**src/rtl/rgb_frame_writer.sv**
```systemverilog
// rgb_frame_writer: final pipeline stage that packs 8-bit R/G/B pixels into
// 32-bit words {8'h00,R,G,B} and writes them to frame memory over a
// request/acknowledge port, through a small elastic FIFO.
// Optional feature macro: RGB_WRITER_DOUBLE_BUFFER_EN (ping-pong frame base).
module rgb_frame_writer #(
  parameter int          width     = 320,
  parameter int          height    = 240,
  parameter logic [31:0] baseAddr  = 32'h0,
  parameter int          fifoDepth = 16
) (
  input  logic        clk,
  input  logic        reset_n,
  input  logic        iValid,
  input  logic [7:0]  iR,
  input  logic [7:0]  iG,
  input  logic [7:0]  iB,
  input  logic        iDone,
  input  logic        iWrAck,
  output logic        oWrReq,
  output logic [31:0] oWrAddress,
  output logic [31:0] oWrData,
  output logic [31:0] oPixelCnt,
  output logic        oFrameDone,
  output logic        oOverflow,
  output logic        oBusy
`ifdef RGB_WRITER_DOUBLE_BUFFER_EN
  ,
  output logic        oBufSel
`endif
);

  localparam int                frameSize  = width * height;
  localparam logic [31:0]       frameSizeW = 32'(frameSize);
  localparam int                ptrW       = $clog2(fifoDepth);
  localparam int                cntW       = ptrW + 1;
  localparam logic [cntW-1:0]   depthW     = cntW'(fifoDepth);

  typedef enum logic [1:0] {
    ST_IDLE,
    ST_STREAM,
    ST_FLUSH
  } state_e;

  state_e            state_q, state_d;
  logic [23:0]       mem_q [fifoDepth];
  logic [23:0]       mem_d [fifoDepth];
  logic [ptrW-1:0]   wr_ptr_q, wr_ptr_d;
  logic [ptrW-1:0]   rd_ptr_q, rd_ptr_d;
  logic [cntW-1:0]   count_q, count_d;
  logic [cntW-1:0]   flush_left_q, flush_left_d;
  logic [31:0]       addr_q, addr_d;
  logic [31:0]       pix_cnt_q, pix_cnt_d;
  logic              overflow_q, overflow_d;
  logic              push, pop, frame_end;
  logic [31:0]       next_base;
  logic [31:0]       remaining;

  // Request generation: in STREAM any queued word may go out; in FLUSH only
  // the words that still belong to the frame being closed (flush_left).
  always_comb begin
    oWrReq = 1'b0;
    case (state_q)
      ST_STREAM: oWrReq = (count_q != '0);
      ST_FLUSH:  oWrReq = (flush_left_q != '0);
      default:   oWrReq = 1'b0;
    endcase
    frame_end = (state_q == ST_FLUSH) && (flush_left_q == '0);
    pop       = oWrReq && iWrAck;
    push      = iValid && ((count_q < depthW) || pop);
  end

`ifdef RGB_WRITER_DOUBLE_BUFFER_EN
  logic buf_sel_q, buf_sel_d;

  // Buffer select flips at every frame completion; the next frame base follows it.
  always_comb begin
    buf_sel_d = buf_sel_q;
    if (frame_end) begin
      buf_sel_d = ~buf_sel_q;
    end
    next_base = buf_sel_d ? (baseAddr + frameSizeW) : baseAddr;
  end

  // Buffer select register.
  always_ff @(posedge clk or negedge reset_n) begin
    if (!reset_n) begin
      buf_sel_q <= 1'b0;
    end else begin
      buf_sel_q <= buf_sel_d;
    end
  end

  assign oBufSel = buf_sel_q;
`else
  assign next_base = baseAddr;
`endif

  // FIFO storage, pointers, address/pixel counters and sticky overflow.
  always_comb begin
    mem_d      = mem_q;
    wr_ptr_d   = wr_ptr_q;
    rd_ptr_d   = rd_ptr_q;
    count_d    = count_q;
    addr_d     = addr_q;
    pix_cnt_d  = pix_cnt_q;
    overflow_d = overflow_q | (iValid & ~push);
    if (push) begin
      mem_d[wr_ptr_q] = {iR, iG, iB};
      wr_ptr_d        = wr_ptr_q + 1'b1;
    end
    if (pop) begin
      rd_ptr_d  = rd_ptr_q + 1'b1;
      addr_d    = addr_q + 32'd1;
      pix_cnt_d = pix_cnt_q + 32'd1;
    end
    if (push && !pop) begin
      count_d = count_q + 1'b1;
    end else if (!push && pop) begin
      count_d = count_q - 1'b1;
    end
    if (frame_end) begin
      addr_d    = next_base;
      pix_cnt_d = '0;
    end
  end

  // Frame state machine. On entry to FLUSH the words still owed to this
  // frame are latched, capped so the frame never exceeds frameSize words;
  // anything pushed afterwards is kept for the next frame. IDLE also leaves
  // on a non-empty FIFO so pixels queued during FLUSH are not stranded.
  always_comb begin
    state_d      = state_q;
    flush_left_d = flush_left_q;
    remaining    = frameSizeW - pix_cnt_d;
    case (state_q)
      ST_IDLE: begin
        if (iValid || (count_q != '0)) begin
          state_d = ST_STREAM;
        end
      end
      ST_STREAM: begin
        if ((pop && (pix_cnt_q + 32'd1 == frameSizeW)) || iDone) begin
          state_d = ST_FLUSH;
          if (32'(count_d) <= remaining) begin
            flush_left_d = count_d;
          end else begin
            flush_left_d = remaining[cntW-1:0];
          end
        end
      end
      ST_FLUSH: begin
        if (pop) begin
          flush_left_d = flush_left_q - 1'b1;
        end
        if (frame_end) begin
          state_d = ST_IDLE;
        end
      end
      default: state_d = ST_IDLE;
    endcase
  end

  // State and datapath registers; reset drops all queued words immediately.
  always_ff @(posedge clk or negedge reset_n) begin
    if (!reset_n) begin
      state_q      <= ST_IDLE;
      mem_q        <= '{default: '0};
      wr_ptr_q     <= '0;
      rd_ptr_q     <= '0;
      count_q      <= '0;
      flush_left_q <= '0;
      addr_q       <= baseAddr;
      pix_cnt_q    <= '0;
      overflow_q   <= 1'b0;
    end else begin
      state_q      <= state_d;
      mem_q        <= mem_d;
      wr_ptr_q     <= wr_ptr_d;
      rd_ptr_q     <= rd_ptr_d;
      count_q      <= count_d;
      flush_left_q <= flush_left_d;
      addr_q       <= addr_d;
      pix_cnt_q    <= pix_cnt_d;
      overflow_q   <= overflow_d;
    end
  end

  assign oWrAddress = addr_q;
  assign oWrData    = (count_q != '0) ? {8'h00, mem_q[rd_ptr_q]} : 32'h0;
  assign oPixelCnt  = pix_cnt_q;
  assign oFrameDone = frame_end;
  assign oOverflow  = overflow_q;
  assign oBusy      = (state_q != ST_IDLE);

endmodule

```
**config.mk**
```make
export PLATFORM = asap7
export DESIGN_NAME = rgb_frame_writer
export DESIGN_NICKNAME = d
export VERILOG_FILES = /design/src/rtl/rgb_frame_writer.sv
export SDC_FILE = /design/constraint.sdc
export NUM_CORES = 1
export LEC_CHECK = 0
export BUFFER_PORTS_ARGS = -buffer_cell BUFx3_ASAP7_75t_R
export CAP_MARGIN = 15
export CORE_MARGIN = 1.5
export CORE_UTILIZATION = 60
export CORNER = TC
export CTS_BUF_LIST = BUFx2_ASAP7_75t_R BUFx4_ASAP7_75t_R BUFx8_ASAP7_75t_R
export DETAILED_ROUTE_END_ITERATION = 7
export PLACE_DENSITY = 0.8
export SKIP_LAST_GASP = 1
export SLEW_MARGIN = 15
export SYNTH_ARGS = -nofsm -noshare
export SYNTH_HDL_FRONTEND = slang
export SYNTH_SLANG_ARGS = --single-unit
```
**constraint.sdc**
```tcl
# times in ps, capacitances in fF
create_clock -name clk -period 1310 [get_ports clk]
set_clock_uncertainty 15 [all_clocks]
set_input_delay 196.5 -clock clk [delete_from_list [all_inputs] [get_ports clk]]
set_output_delay 196.5 -clock clk [all_outputs]
set_load 1 [all_outputs]
```
==> summary.txt, run 1 <==
Global routing
  • Largest net degree at the start of global routing: 185
  • First-pass GRT wire length: 13800 µm
  • All-layer global routing usage: 0.128
  • Total congestion overflow: 0
  • Vias in the first global route: 25.1k

Drt
  • Vias post-DR: 28.0k
  • Routed wire per std cell: 2.53 µm
  • First DRT Iteration DRCs: 657
  • Post-DRT Antenna Nets: 0
  • DRC: 0
  • M2 Wirelength: 2830 µm
  • M4 wire length: 1290 µm
  • Final wirelength: 8990 µm
  • DR pass1 iterations: 4
  • DR vias/cell: 7.89
  • M3 wire len: 4650 µm

Timing
  • Slew headroom: 0.142
  • RSZ-0062 raised after global routing: false
  • F_max: 1.11 GHz
  • Final min period: 901 ps
  • Final setup vio count: 0
  • Setup tns final: 0 ps
  • Final Hold Fails: 0
  • Max Slew Vio Count: 0
  • Final period utilization: 0.688
  • Slew @ Worst Pin: 275 ps

Cells and area
  • Final Util: 0.663
  • Share of cells above drive strength 1: 0.227
  • Nets: between 3k and 4k
  • Area grow syn2layout: 9.68%
  • Ant. Diodes: 0
  • Filler cell count: 3383
  • Design area: 429 µm²

Clock tree
  • Postcts setup bufs: 0
  • Clk root buf: BUFx8
  • CTS tree: done
  • Clock transition at the registers of the reported paths: around 15 ps
  • Number of buffers created by CTS: 57
  • H-tree depth: 2
  • Post-CTS Resized: 0
  • Buffer levels on the longest clock path: 3
  • Total clock sinks: 469
  • Hold_buf cts: 0
  • Clock latency on the worst-skew pair: 92 ps

Synthesis
  • Yosys Warn Count: 1
  • Primary FF master, synth: DFFASRHQNx1
  • Largest family of logic cells by synthesized area: compound AO/OA/AOI/OAI gates
  • Mapped cell area: 391 µm²
  • Post-synthesis compound-gate area fraction: 0.231
  • Largest cells by area after synthesis: DFFASRHQNx1 45%, AO21x1 13%, NOR2x1 9.5%
  • Most frequent cell after synthesis: AO21x1
  • Synthesized instance count: 2831
  • Seq/Total Area, Yosys: 0.454
  • Top cells by count, synth: 563 x AO21x1, 469 x DFFASRHQNx1, 424 x NOR2x1
  • Avg Cell Area, Syn: 0.138 µm²
  • Simple-Gate Fraction of Synth Area: 0.229
  • Xor and xnor area share after synthesis: 0.0177
  • Synthesized flop and latch total: 469
  • Synth area leader: DFFASRHQNx1
  • Post-synthesis adder-cell area fraction: 0
  • Yosys top cell area share: 0.454
  • Synth unique cells: 48
  • Ys async rst share: 1.00

Place
  • Detailed Place HPWL: between 5000 and 6000 µm
  • Final Wtd Congestion: 0.626
  • Dpl cell area: 414 µm²
  • Port-buffer cells: between 100 and 150

Worst hold path
  • Tightest Hold Check Type: flip-flop to flip-flop
  • Min-Delay Endpoint: oOverflow$_DFF_PN0_
  • Worst hold path startpoint: oOverflow$_DFF_PN0_
  • Worst hold path depth: 1

Pwr
  • Pleak: 0.310 µW
  • Worst vdd ir: 0.00232 V
  • Final Total Pwr: ~2100 µW
  • Pwr dens: about 5000 nW/µm²

Die
  • Initial Utilization: 0.605
  • Die H: 28.5 µm
  • Die W: around 29 µm
  • Std cell rows: 94
  • Num ports: 129
  • Die area: 814 µm²
  • Core Box Area: 647 µm²

Run status
  • Outcome: completed

Critical path
  • FF-to-FF setup slack: 463 ps
  • CP required: 1099 ps
  • Setup crit start kind: flip-flop
  • Crit end category: output pin
  • Crit path kind: flip-flop to output pin
  • Crit Reg-Reg Startpoint: flush_left_q[0]$_DFFE_PN0P_
  • WP data arrival: 690 ps
  • Worst Reg-to-Reg Cells: 14
  • Crit Path Max Fanout: 120
  • Critical R2R Capture: flush_left_q[4]$_DFFE_PN0P_

Flow run
  • Max cap viols: 0
-- cells in the final DEF (no fill, tap or decap), types with 4 or more instances in the layout --
cell type    instances
AND2x2             168
AND3x1              56
AND4x1              15
AND5x1               9
AO211x2              4
AO21x1             563
AO31x2               6
AO32x1              13
AOI211x1            12
AOI21x1             19
BUFx2               17
BUFx3              144
BUFx8               74
DFFASRHQNx1        469
INVx1              175
INVx2                9
NAND2x1            106
NOR2x1             424
NOR3x1               8
OA211x2             95
OA21x2             120
OA22x2               5
OAI21x1             50
OAI22x1              6
OR2x2               51
OR3x1               99
OR4x1               35
OR5x1               16
TIEHIx1            469
TIELOx1              8
XNOR2x2             38
-- registers in the layout (all words and copies together), names as in the netlist --
name	flops
wr_ptr_q	4
rd_ptr_q	4
oPixelCnt	32
oWrAddress	32
count_q	5
mem_q	384
oOverflow	1
flush_left_q	5
state_q	2
-- power breakdown --
| part | internal [µW] | switching (µW) | leakage (µW) |
|---|---|---|---|
| Combinational | 538 | 455 | 0.201 |
| Clock | 205 | 154 | 0.0194 |
| Sequential | 646 | 140 | 0.0889 |
-- logic make-up after synthesis --
family,after synthesis
DFF,469
other,2
AOI/OAI and AO/OA,907
xor gates and xnor gates,43
and+or+nand+nor,994
buffers and inverters,416
-- layer usage --
metal / GRT usage / vias to the layer above / share of wire
M2: 0.294 / 15500 / 0.32
M6: 0 / 0 / 0
M5: 0.0217 / 0 / 0.024
M1: - / 9950 / -
M4: 0.0328 / 215 / 0.14
M3: 0.277 / 2374 / 0.52
M7: 0 / - / 0
-- worst max path at each step --
stage / end / from / slack, ps / cells after the start
after detailed placement: flush_left_q[4]$_DFFE_PN0P_ / iWrAck / 414 / 15
after floorplan: flush_left_q[4]$_DFFE_PN0P_ / iWrAck / 579 / 15
final: oWrData[8] / rd_ptr_q[0]$_DFFE_PN0P_ / 409 / 10
after CTS: oWrData[8] / rd_ptr_q[0]$_DFFE_PN0P_ / 426 / 10
after global placement: flush_left_q[4]$_DFFE_PN0P_ / iWrAck / 428 / 15
after global routing: oWrData[9] / rd_ptr_q[0]$_DFFE_PN0P_ / 385 / 10
-- critical path, cell delays in order, from the launching register on --
cell	delay, ps
DFFASRHQNx1	59
BUFx6f	66
INVx4	96
BUFx3	85
AO21x1	53
OR2x2	23
OA211x2	36
OR3x1	36
INVx1	12
OA21x2	24
BUFx3	23
-- per-stage QoR --
| step | hold WS (ps) | instances | setup slack (ps) |
|---|---|---|---|
| finish | 40.9 | 3555 | 409 |
| global placement | 41.0 | 3453 | 428 |
| global route | 42.9 | 3555 | 385 |
| CTS | 41.0 | 3554 | 426 |
| floorplan | 38.7 | 3306 | 579 |
| detailed placement | 40.8 | 3453 | 414 |
-- cell type report --
| type | instances | area [µm²] | share of cell area |
|---|---|---|---|
| Clock buffer | 91 | 14.2 | 0.0331 |
| Timing Repair Buffer | 149 | 13.8 | 0.0321 |
| Multi-Input combinational cell | 1944 | 187 | 0.436 |
| Clock inverter | 10 | 0.642 | 0.00149 |
| Tie cell | 477 | 20.9 | 0.0486 |
| Inverter | 179 | 7.93 | 0.0185 |
| Tap cell | 236 | 6.88 | 0.0160 |
| Sequential cell | 469 | 178 | 0.414 |
(Power assumes the default switching activity.)
==> run 2: changes to the inputs <==
--- a/config.mk
+++ b/config.mk
@@ -8,7 +8,7 @@
 export BUFFER_PORTS_ARGS = -buffer_cell BUFx3_ASAP7_75t_R
 export CAP_MARGIN = 15
 export CORE_MARGIN = 1.5
-export CORE_UTILIZATION = 60
+export CORE_UTILIZATION = 57
 export CORNER = TC
 export CTS_BUF_LIST = BUFx2_ASAP7_75t_R BUFx4_ASAP7_75t_R BUFx8_ASAP7_75t_R
 export DETAILED_ROUTE_END_ITERATION = 7
==> constraint.sdc (replaced) <==
# times in ps, capacitances in fF
create_clock -name clk -period 801 [get_ports clk]
set_clock_uncertainty 15 [all_clocks]
set_input_delay 120.15 -clock clk [delete_from_list [all_inputs] [get_ports clk]]
set_output_delay 120.15 -clock clk [all_outputs]
set_load 1 [all_outputs]
==> run 2 against run 1 <==
Global-route usage fell by 0.48 points. Core utilization fell by 2.4 points. Die area rose by 4.7%. Critical path type is now flip-flop to flip-flop. Critical endpoint is now flush_left_q[4]$_DFFE_PN0P_.
==> summary.txt, run 2 (synthesis gave the netlist of run 1 again) <==
Run status
  • Outcome: completed

Clock tree
  • Hold_buf cts: 0
  • Postcts setup bufs: 0
  • Clock latency on the worst-skew pair: about 93 ps
  • H-tree depth: 2
  • Clock transition at the registers of the reported paths: 15 ps
  • Buffer levels on the longest clock path: 3
  • Total clock sinks: 469
  • Clk root buf: BUFx8
  • Post-CTS Resized: 0
  • CTS tree: done
  • Number of buffers created by CTS: 56

Drt
  • DR vias/cell: 7.86
  • DR pass1 iterations: 4
  • Routed wire per std cell: 2.52 µm
  • Post-DRT Antenna Nets: 0
  • First DRT Iteration DRCs: around 760
  • Final wirelength: roughly 9000 µm
  • DRC: 0
  • Vias post-DR: 28.1k

Die
  • Std cell rows: 96
  • Num ports: 129
  • Initial Utilization: 0.578
  • Die area: 853 µm²
  • Core Box Area: between 600 and 700 µm²
  • Die W: 29.2 µm
  • Die H: 29.2 µm

Timing
  • Final Hold Fails: 0
  • Slew headroom: 0.0141
  • Final setup vio count: 0
  • Final min period: 769 ps
  • Max Slew Vio Count: 0
  • Final period utilization: 0.960
  • Setup tns final: 0 ps
  • F_max: 1.30 GHz
  • Worst setup margin: approximately 32 ps
  • RSZ-0062 raised after global routing: false
  • Slew @ Worst Pin: ~320 ps

Critical path
  • Crit path kind: flip-flop to flip-flop
  • Setup crit start kind: flip-flop
  • Worst Reg-to-Reg Cells: 13
  • Critical R2R Capture: flush_left_q[4]$_DFFE_PN0P_
  • Crit Reg-Reg Startpoint: flush_left_q[0]$_DFFE_PN0P_
  • Crit Path Max Fanout: 20
  • CP required: between 800 and 900 ps
  • FF-to-FF setup slack: around 32 ps
  • Crit end category: flip-flop
  • WP data arrival: around 840 ps

Place
  • Final Wtd Congestion: 0.588
  • Detailed Place HPWL: 5630 µm
  • Post-Place Setup Slack: 47.8 ps
  • Port-buffer cells: 120
  • Dpl cell area: 416 µm²

Cells and area
  • Area occupied by multi-input gates: 187 µm²
  • Area grow syn2layout: 10.8%
  • Filler cell count: 3362
  • Largest register FFs: 384
  • Ant. Diodes: 0
  • Share of cells above drive strength 1: 0.232
  • Commonest non-fill, non-tap cells in the layout: 563 x AO21x1, 469 x DFFASRHQNx1, 469 x TIEHIx1
  • Most common cell after layout, fill and taps aside: AO21x1
  • Reg area: approximately 180 µm²
  • Design area: 434 µm²
  • Biggest register: mem_q
  • Nets: 3322

Global routing
  • First-pass GRT wire length: 13900 µm
  • Total congestion overflow: 0
  • Global Route M2 Usage: 0.285
  • Largest net degree at the start of global routing: 149
  • Gr busiest metal: M2
  • Vias in the first global route: 25.5k
  • All-layer global routing usage: 0.124
  • M3 Use GR: 0.265
  • M4 GRT Util: 0.0315

Pwr
  • Pleak: 0.317 µW
  • Worst vdd ir: 0.00401 V
  • Pwr dens: between 8000 and 9000 nW/µm²

Flow run
  • Max cap viols: 0

Worst hold path
  • Tightest Hold Check Type: input port to async pin
==> run 2: cell type report <==
class / count / share of cell area
clock buffer: 93 / 0.0340
sequential: 469 / 0.410
tap: 241 / 0.0162
timing repair buffer: 166 / 0.0391
clock inverter: 12 / 0.00249
multi-input combinational: 1944 / 0.432
inverter: 179 / 0.0183
tie: 477 / 0.0481
==> run 2: how the worst max path moves through the flow <==
stage	start	endpoint	slack, ps	cells past startpoint
after floorplan	iWrAck	flush_left_q[4]$_DFFE_PN0P_	146	15
after global placement	flush_left_q[0]$_DFFE_PN0P_	flush_left_q[4]$_DFFE_PN0P_	63	13
after detailed placement	flush_left_q[0]$_DFFE_PN0P_	flush_left_q[4]$_DFFE_PN0P_	48	13
after CTS	flush_left_q[0]$_DFFE_PN0P_	flush_left_q[4]$_DFFE_PN0P_	43	13
after global routing	flush_left_q[0]$_DFFE_PN0P_	flush_left_q[4]$_DFFE_PN0P_	20	13
final	flush_left_q[0]$_DFFE_PN0P_	flush_left_q[4]$_DFFE_PN0P_	32	13
==> run 2: metal layers <==
layer	share of wire	up-vias	wire length, µm
M1	-	9986	-
M2	0.32	15500	2890
M3	0.51	2387	4630
M4	0.14	224	1290
M5	0.023	0	209
M6	0	0	0
M7	0	-	0
==> run 2: critical path: stages (launching register included) <==
cell	delay, ps
DFFASRHQNx1	79
AND5x1	69
OR4x2	95
AND3x1	59
AO32x1	64
OR4x1	61
OR3x1	36
OA21x2	30
AO32x1	32
OR5x1	47
OR5x1	61
OR3x1	44
OA21x2	29
OA211x2	31
==> run 2: per-stage QoR <==
step | hold WS [ps] | total power [µW] | util | std cells
after floorplan | 38.7 | 2670 | - | 3306
after global placement | 41.1 | 2880 | 0.614 | 3472
after detailed placement | 41.6 | 2910 | 0.614 | 3472
after CTS | 15.1 | 3510 | 0.637 | 3577
after global routing | 9.98 | 3640 | 0.640 | 3581
final | 12.7 | 3530 | 0.640 | 3581
==> run 2: report_power, final <==
part / switching, µW / internal (µW)
Sequential: 223 / 1060
Clock: 257 / 350
Combinational: 753 / 891
==> run 3: changes to the inputs <==
--- a/config.mk
+++ b/config.mk
@@ -10,7 +10,7 @@
 export CORE_MARGIN = 1.5
 export CORE_UTILIZATION = 57
 export CORNER = TC
-export CTS_BUF_LIST = BUFx2_ASAP7_75t_R BUFx4_ASAP7_75t_R BUFx8_ASAP7_75t_R
+export CTS_BUF_LIST = BUFx8_ASAP7_75t_R
 export DETAILED_ROUTE_END_ITERATION = 7
 export PLACE_DENSITY = 0.8
 export SKIP_LAST_GASP = 1
==> run 3 against run 2 <==
Power decreased by 0.40%. Critical path type unchanged. Largest cell class unchanged. Critical path depth unchanged. Clock power decreased by 2%. Largest power group unchanged. Critical endpoint unchanged. Hold slack improved by 0.25 ps. First-iteration DRC count decreased by 1.2%.
==> summary.txt, run 3 (synthesis gave the netlist of run 1 again) <==
Run status
  • Outcome: completed

Cells and area
  • Ant. Diodes: 0
  • Most common cell after layout, fill and taps aside: AO21x1
  • Commonest non-fill, non-tap cells in the layout: 563 x AO21x1, 469 x DFFASRHQNx1, 469 x TIEHIx1
  • Filler cell count: 3375
  • Final Util: 0.639
  • Area occupied by multi-input gates: 187 µm²
  • Largest register FFs: 384
  • Reg area: between 150 and 200 µm²
  • Biggest register: mem_q
  • Area grow syn2layout: 10.7%
  • Share of cells above drive strength 1: 0.227
  • Nets: around 3.3k

Global routing
  • All-layer global routing usage: 0.124
  • Largest net degree at the start of global routing: 149
  • Total congestion overflow: 0
  • Vias in the first global route: 25.5k
  • First-pass GRT wire length: between 10000 and 15000 µm

Clock tree
  • Total clock sinks: around 470
  • H-tree depth: 2
  • Hold_buf cts: 0
  • CTS tree: done
  • Post-CTS Resized: 0
  • Buffer levels on the longest clock path: 3
  • Number of buffers created by CTS: 56
  • Clk root buf: BUFx8
  • Clock transition at the registers of the reported paths: 15 ps
  • Postcts setup bufs: 0
  • Clock latency on the worst-skew pair: 93 ps

Place
  • Port-buffer cells: 120
  • Final Wtd Congestion: 0.588
  • Detailed Place HPWL: 5630 µm

Critical path
  • Crit path kind: flip-flop to flip-flop
  • WP data arrival: approximately 840 ps
  • CP max-delay cell: OR4x2
  • Crit end category: flip-flop
  • CP Cell Sequence: AND5x1, OR4x2, AND3x1, AO32x1, OR4x1, OR3x1, OA21x2, AO32x1, OR5x1, OR5x1, OR3x1, OA21x2, OA211x2
  • CP required: 872 ps
  • Max stage delay on crit path: 93 ps
  • Worst path bufs/invs: 0
  • Cell family with most CP delay: simple AND/OR/NAND/NOR gates
  • Setup crit start kind: flip-flop
  • Crit Path Max Fanout: 20

Pwr
  • Final Total Pwr: roughly 3500 µW
  • Pwr dens: between 8000 and 9000 nW/µm²
  • Pleak: ~0.32 µW
  • Worst vdd ir: ~0.0040 V

Drt
  • Final wirelength: 9030 µm
  • Routed wire per std cell: 2.52 µm
  • First DRT Iteration DRCs: 752
  • Vias post-DR: between 20k and 30k
  • DRC: 0
  • DR pass1 iterations: 4
  • Post-DRT Antenna Nets: 0
  • DR vias/cell: 7.83

Flow run
  • Max cap viols: 0

Timing
  • Final period utilization: 0.957
  • Setup tns final: 0 ps
  • F_max: 1.31 GHz
  • Final setup vio count: 0
  • Slew @ Worst Pin: 295 ps
  • Max Slew Vio Count: 0
  • Final min period: 766 ps
  • Final Hold Fails: 0
  • RSZ-0062 raised after global routing: false
  • Slew headroom: 0.0789

Die
  • Die H: 29.2 µm
  • Die area: between 800 and 900 µm²
  • Die W: 29.2 µm
  • Core Box Area: 677 µm²
  • Num ports: 129
  • Std cell rows: 96
  • Initial Utilization: 0.578

Worst hold path
  • Tightest Hold Check Type: input port to async pin
-- run 3: metal layers --
layer	routed length, µm	up-vias	GRT usage	share of wire
M1	-	9986	-	-
M2	2900	15500	0.285	0.32
M3	4620	2310	0.265	0.51
M4	1290	228	0.0316	0.14
M5	209	0	0.0208	0.023
M6	0	0	0	0
M7	0	-	0	0
-- run 3: final timing paths --
kind                                             start  cells after the start  slack, ps                           to
max in group asynchronous                      reset_n                      3        515   oWrAddress[31]$_DFFE_PN0P_
min reg2reg                        oOverflow$_DFF_PN0_                      1         41          oOverflow$_DFF_PN0_
min                                            reset_n                      1         13       mem_q[163]$_DFFE_PN0P_
min in group clk                   oOverflow$_DFF_PN0_                      1         41          oOverflow$_DFF_PN0_
max                        flush_left_q[0]$_DFFE_PN0P_                     13         35  flush_left_q[4]$_DFFE_PN0P_
max reg2reg                flush_left_q[0]$_DFFE_PN0P_                     13         35  flush_left_q[4]$_DFFE_PN0P_
-- run 3: through the flow --
stage                     instance area [µm²]  setup slack (ps)  std cells  hold slack, ps
final                                     433              34.7       3581            12.9
after global placement                    416              63.3       3472            41.1
after floorplan                           412               146       3306            38.7
after global routing                      433              20.2       3581            9.98
after detailed placement                  416              47.8       3472            41.6
after CTS                                 431              43.5       3577            15.1
-- run 3: layout make-up --
| type | count | share of cell area |
|---|---|---|
| Multi-Input combinational cell | 1944 | 0.432 |
| Sequential cell | 469 | 0.411 |
| Tie cell | 477 | 0.0482 |
| Timing Repair Buffer | 166 | 0.0391 |
| Clock buffer | 78 | 0.0315 |
| Inverter | 179 | 0.0183 |
| Tap cell | 241 | 0.0162 |
| Clock inverter | 27 | 0.00401 |
-- run 3: power by group --
part,total (µW),switching (µW),internal (µW)
combinational,1640,753,891
clock,594,259,336
sequential,1280,223,1060
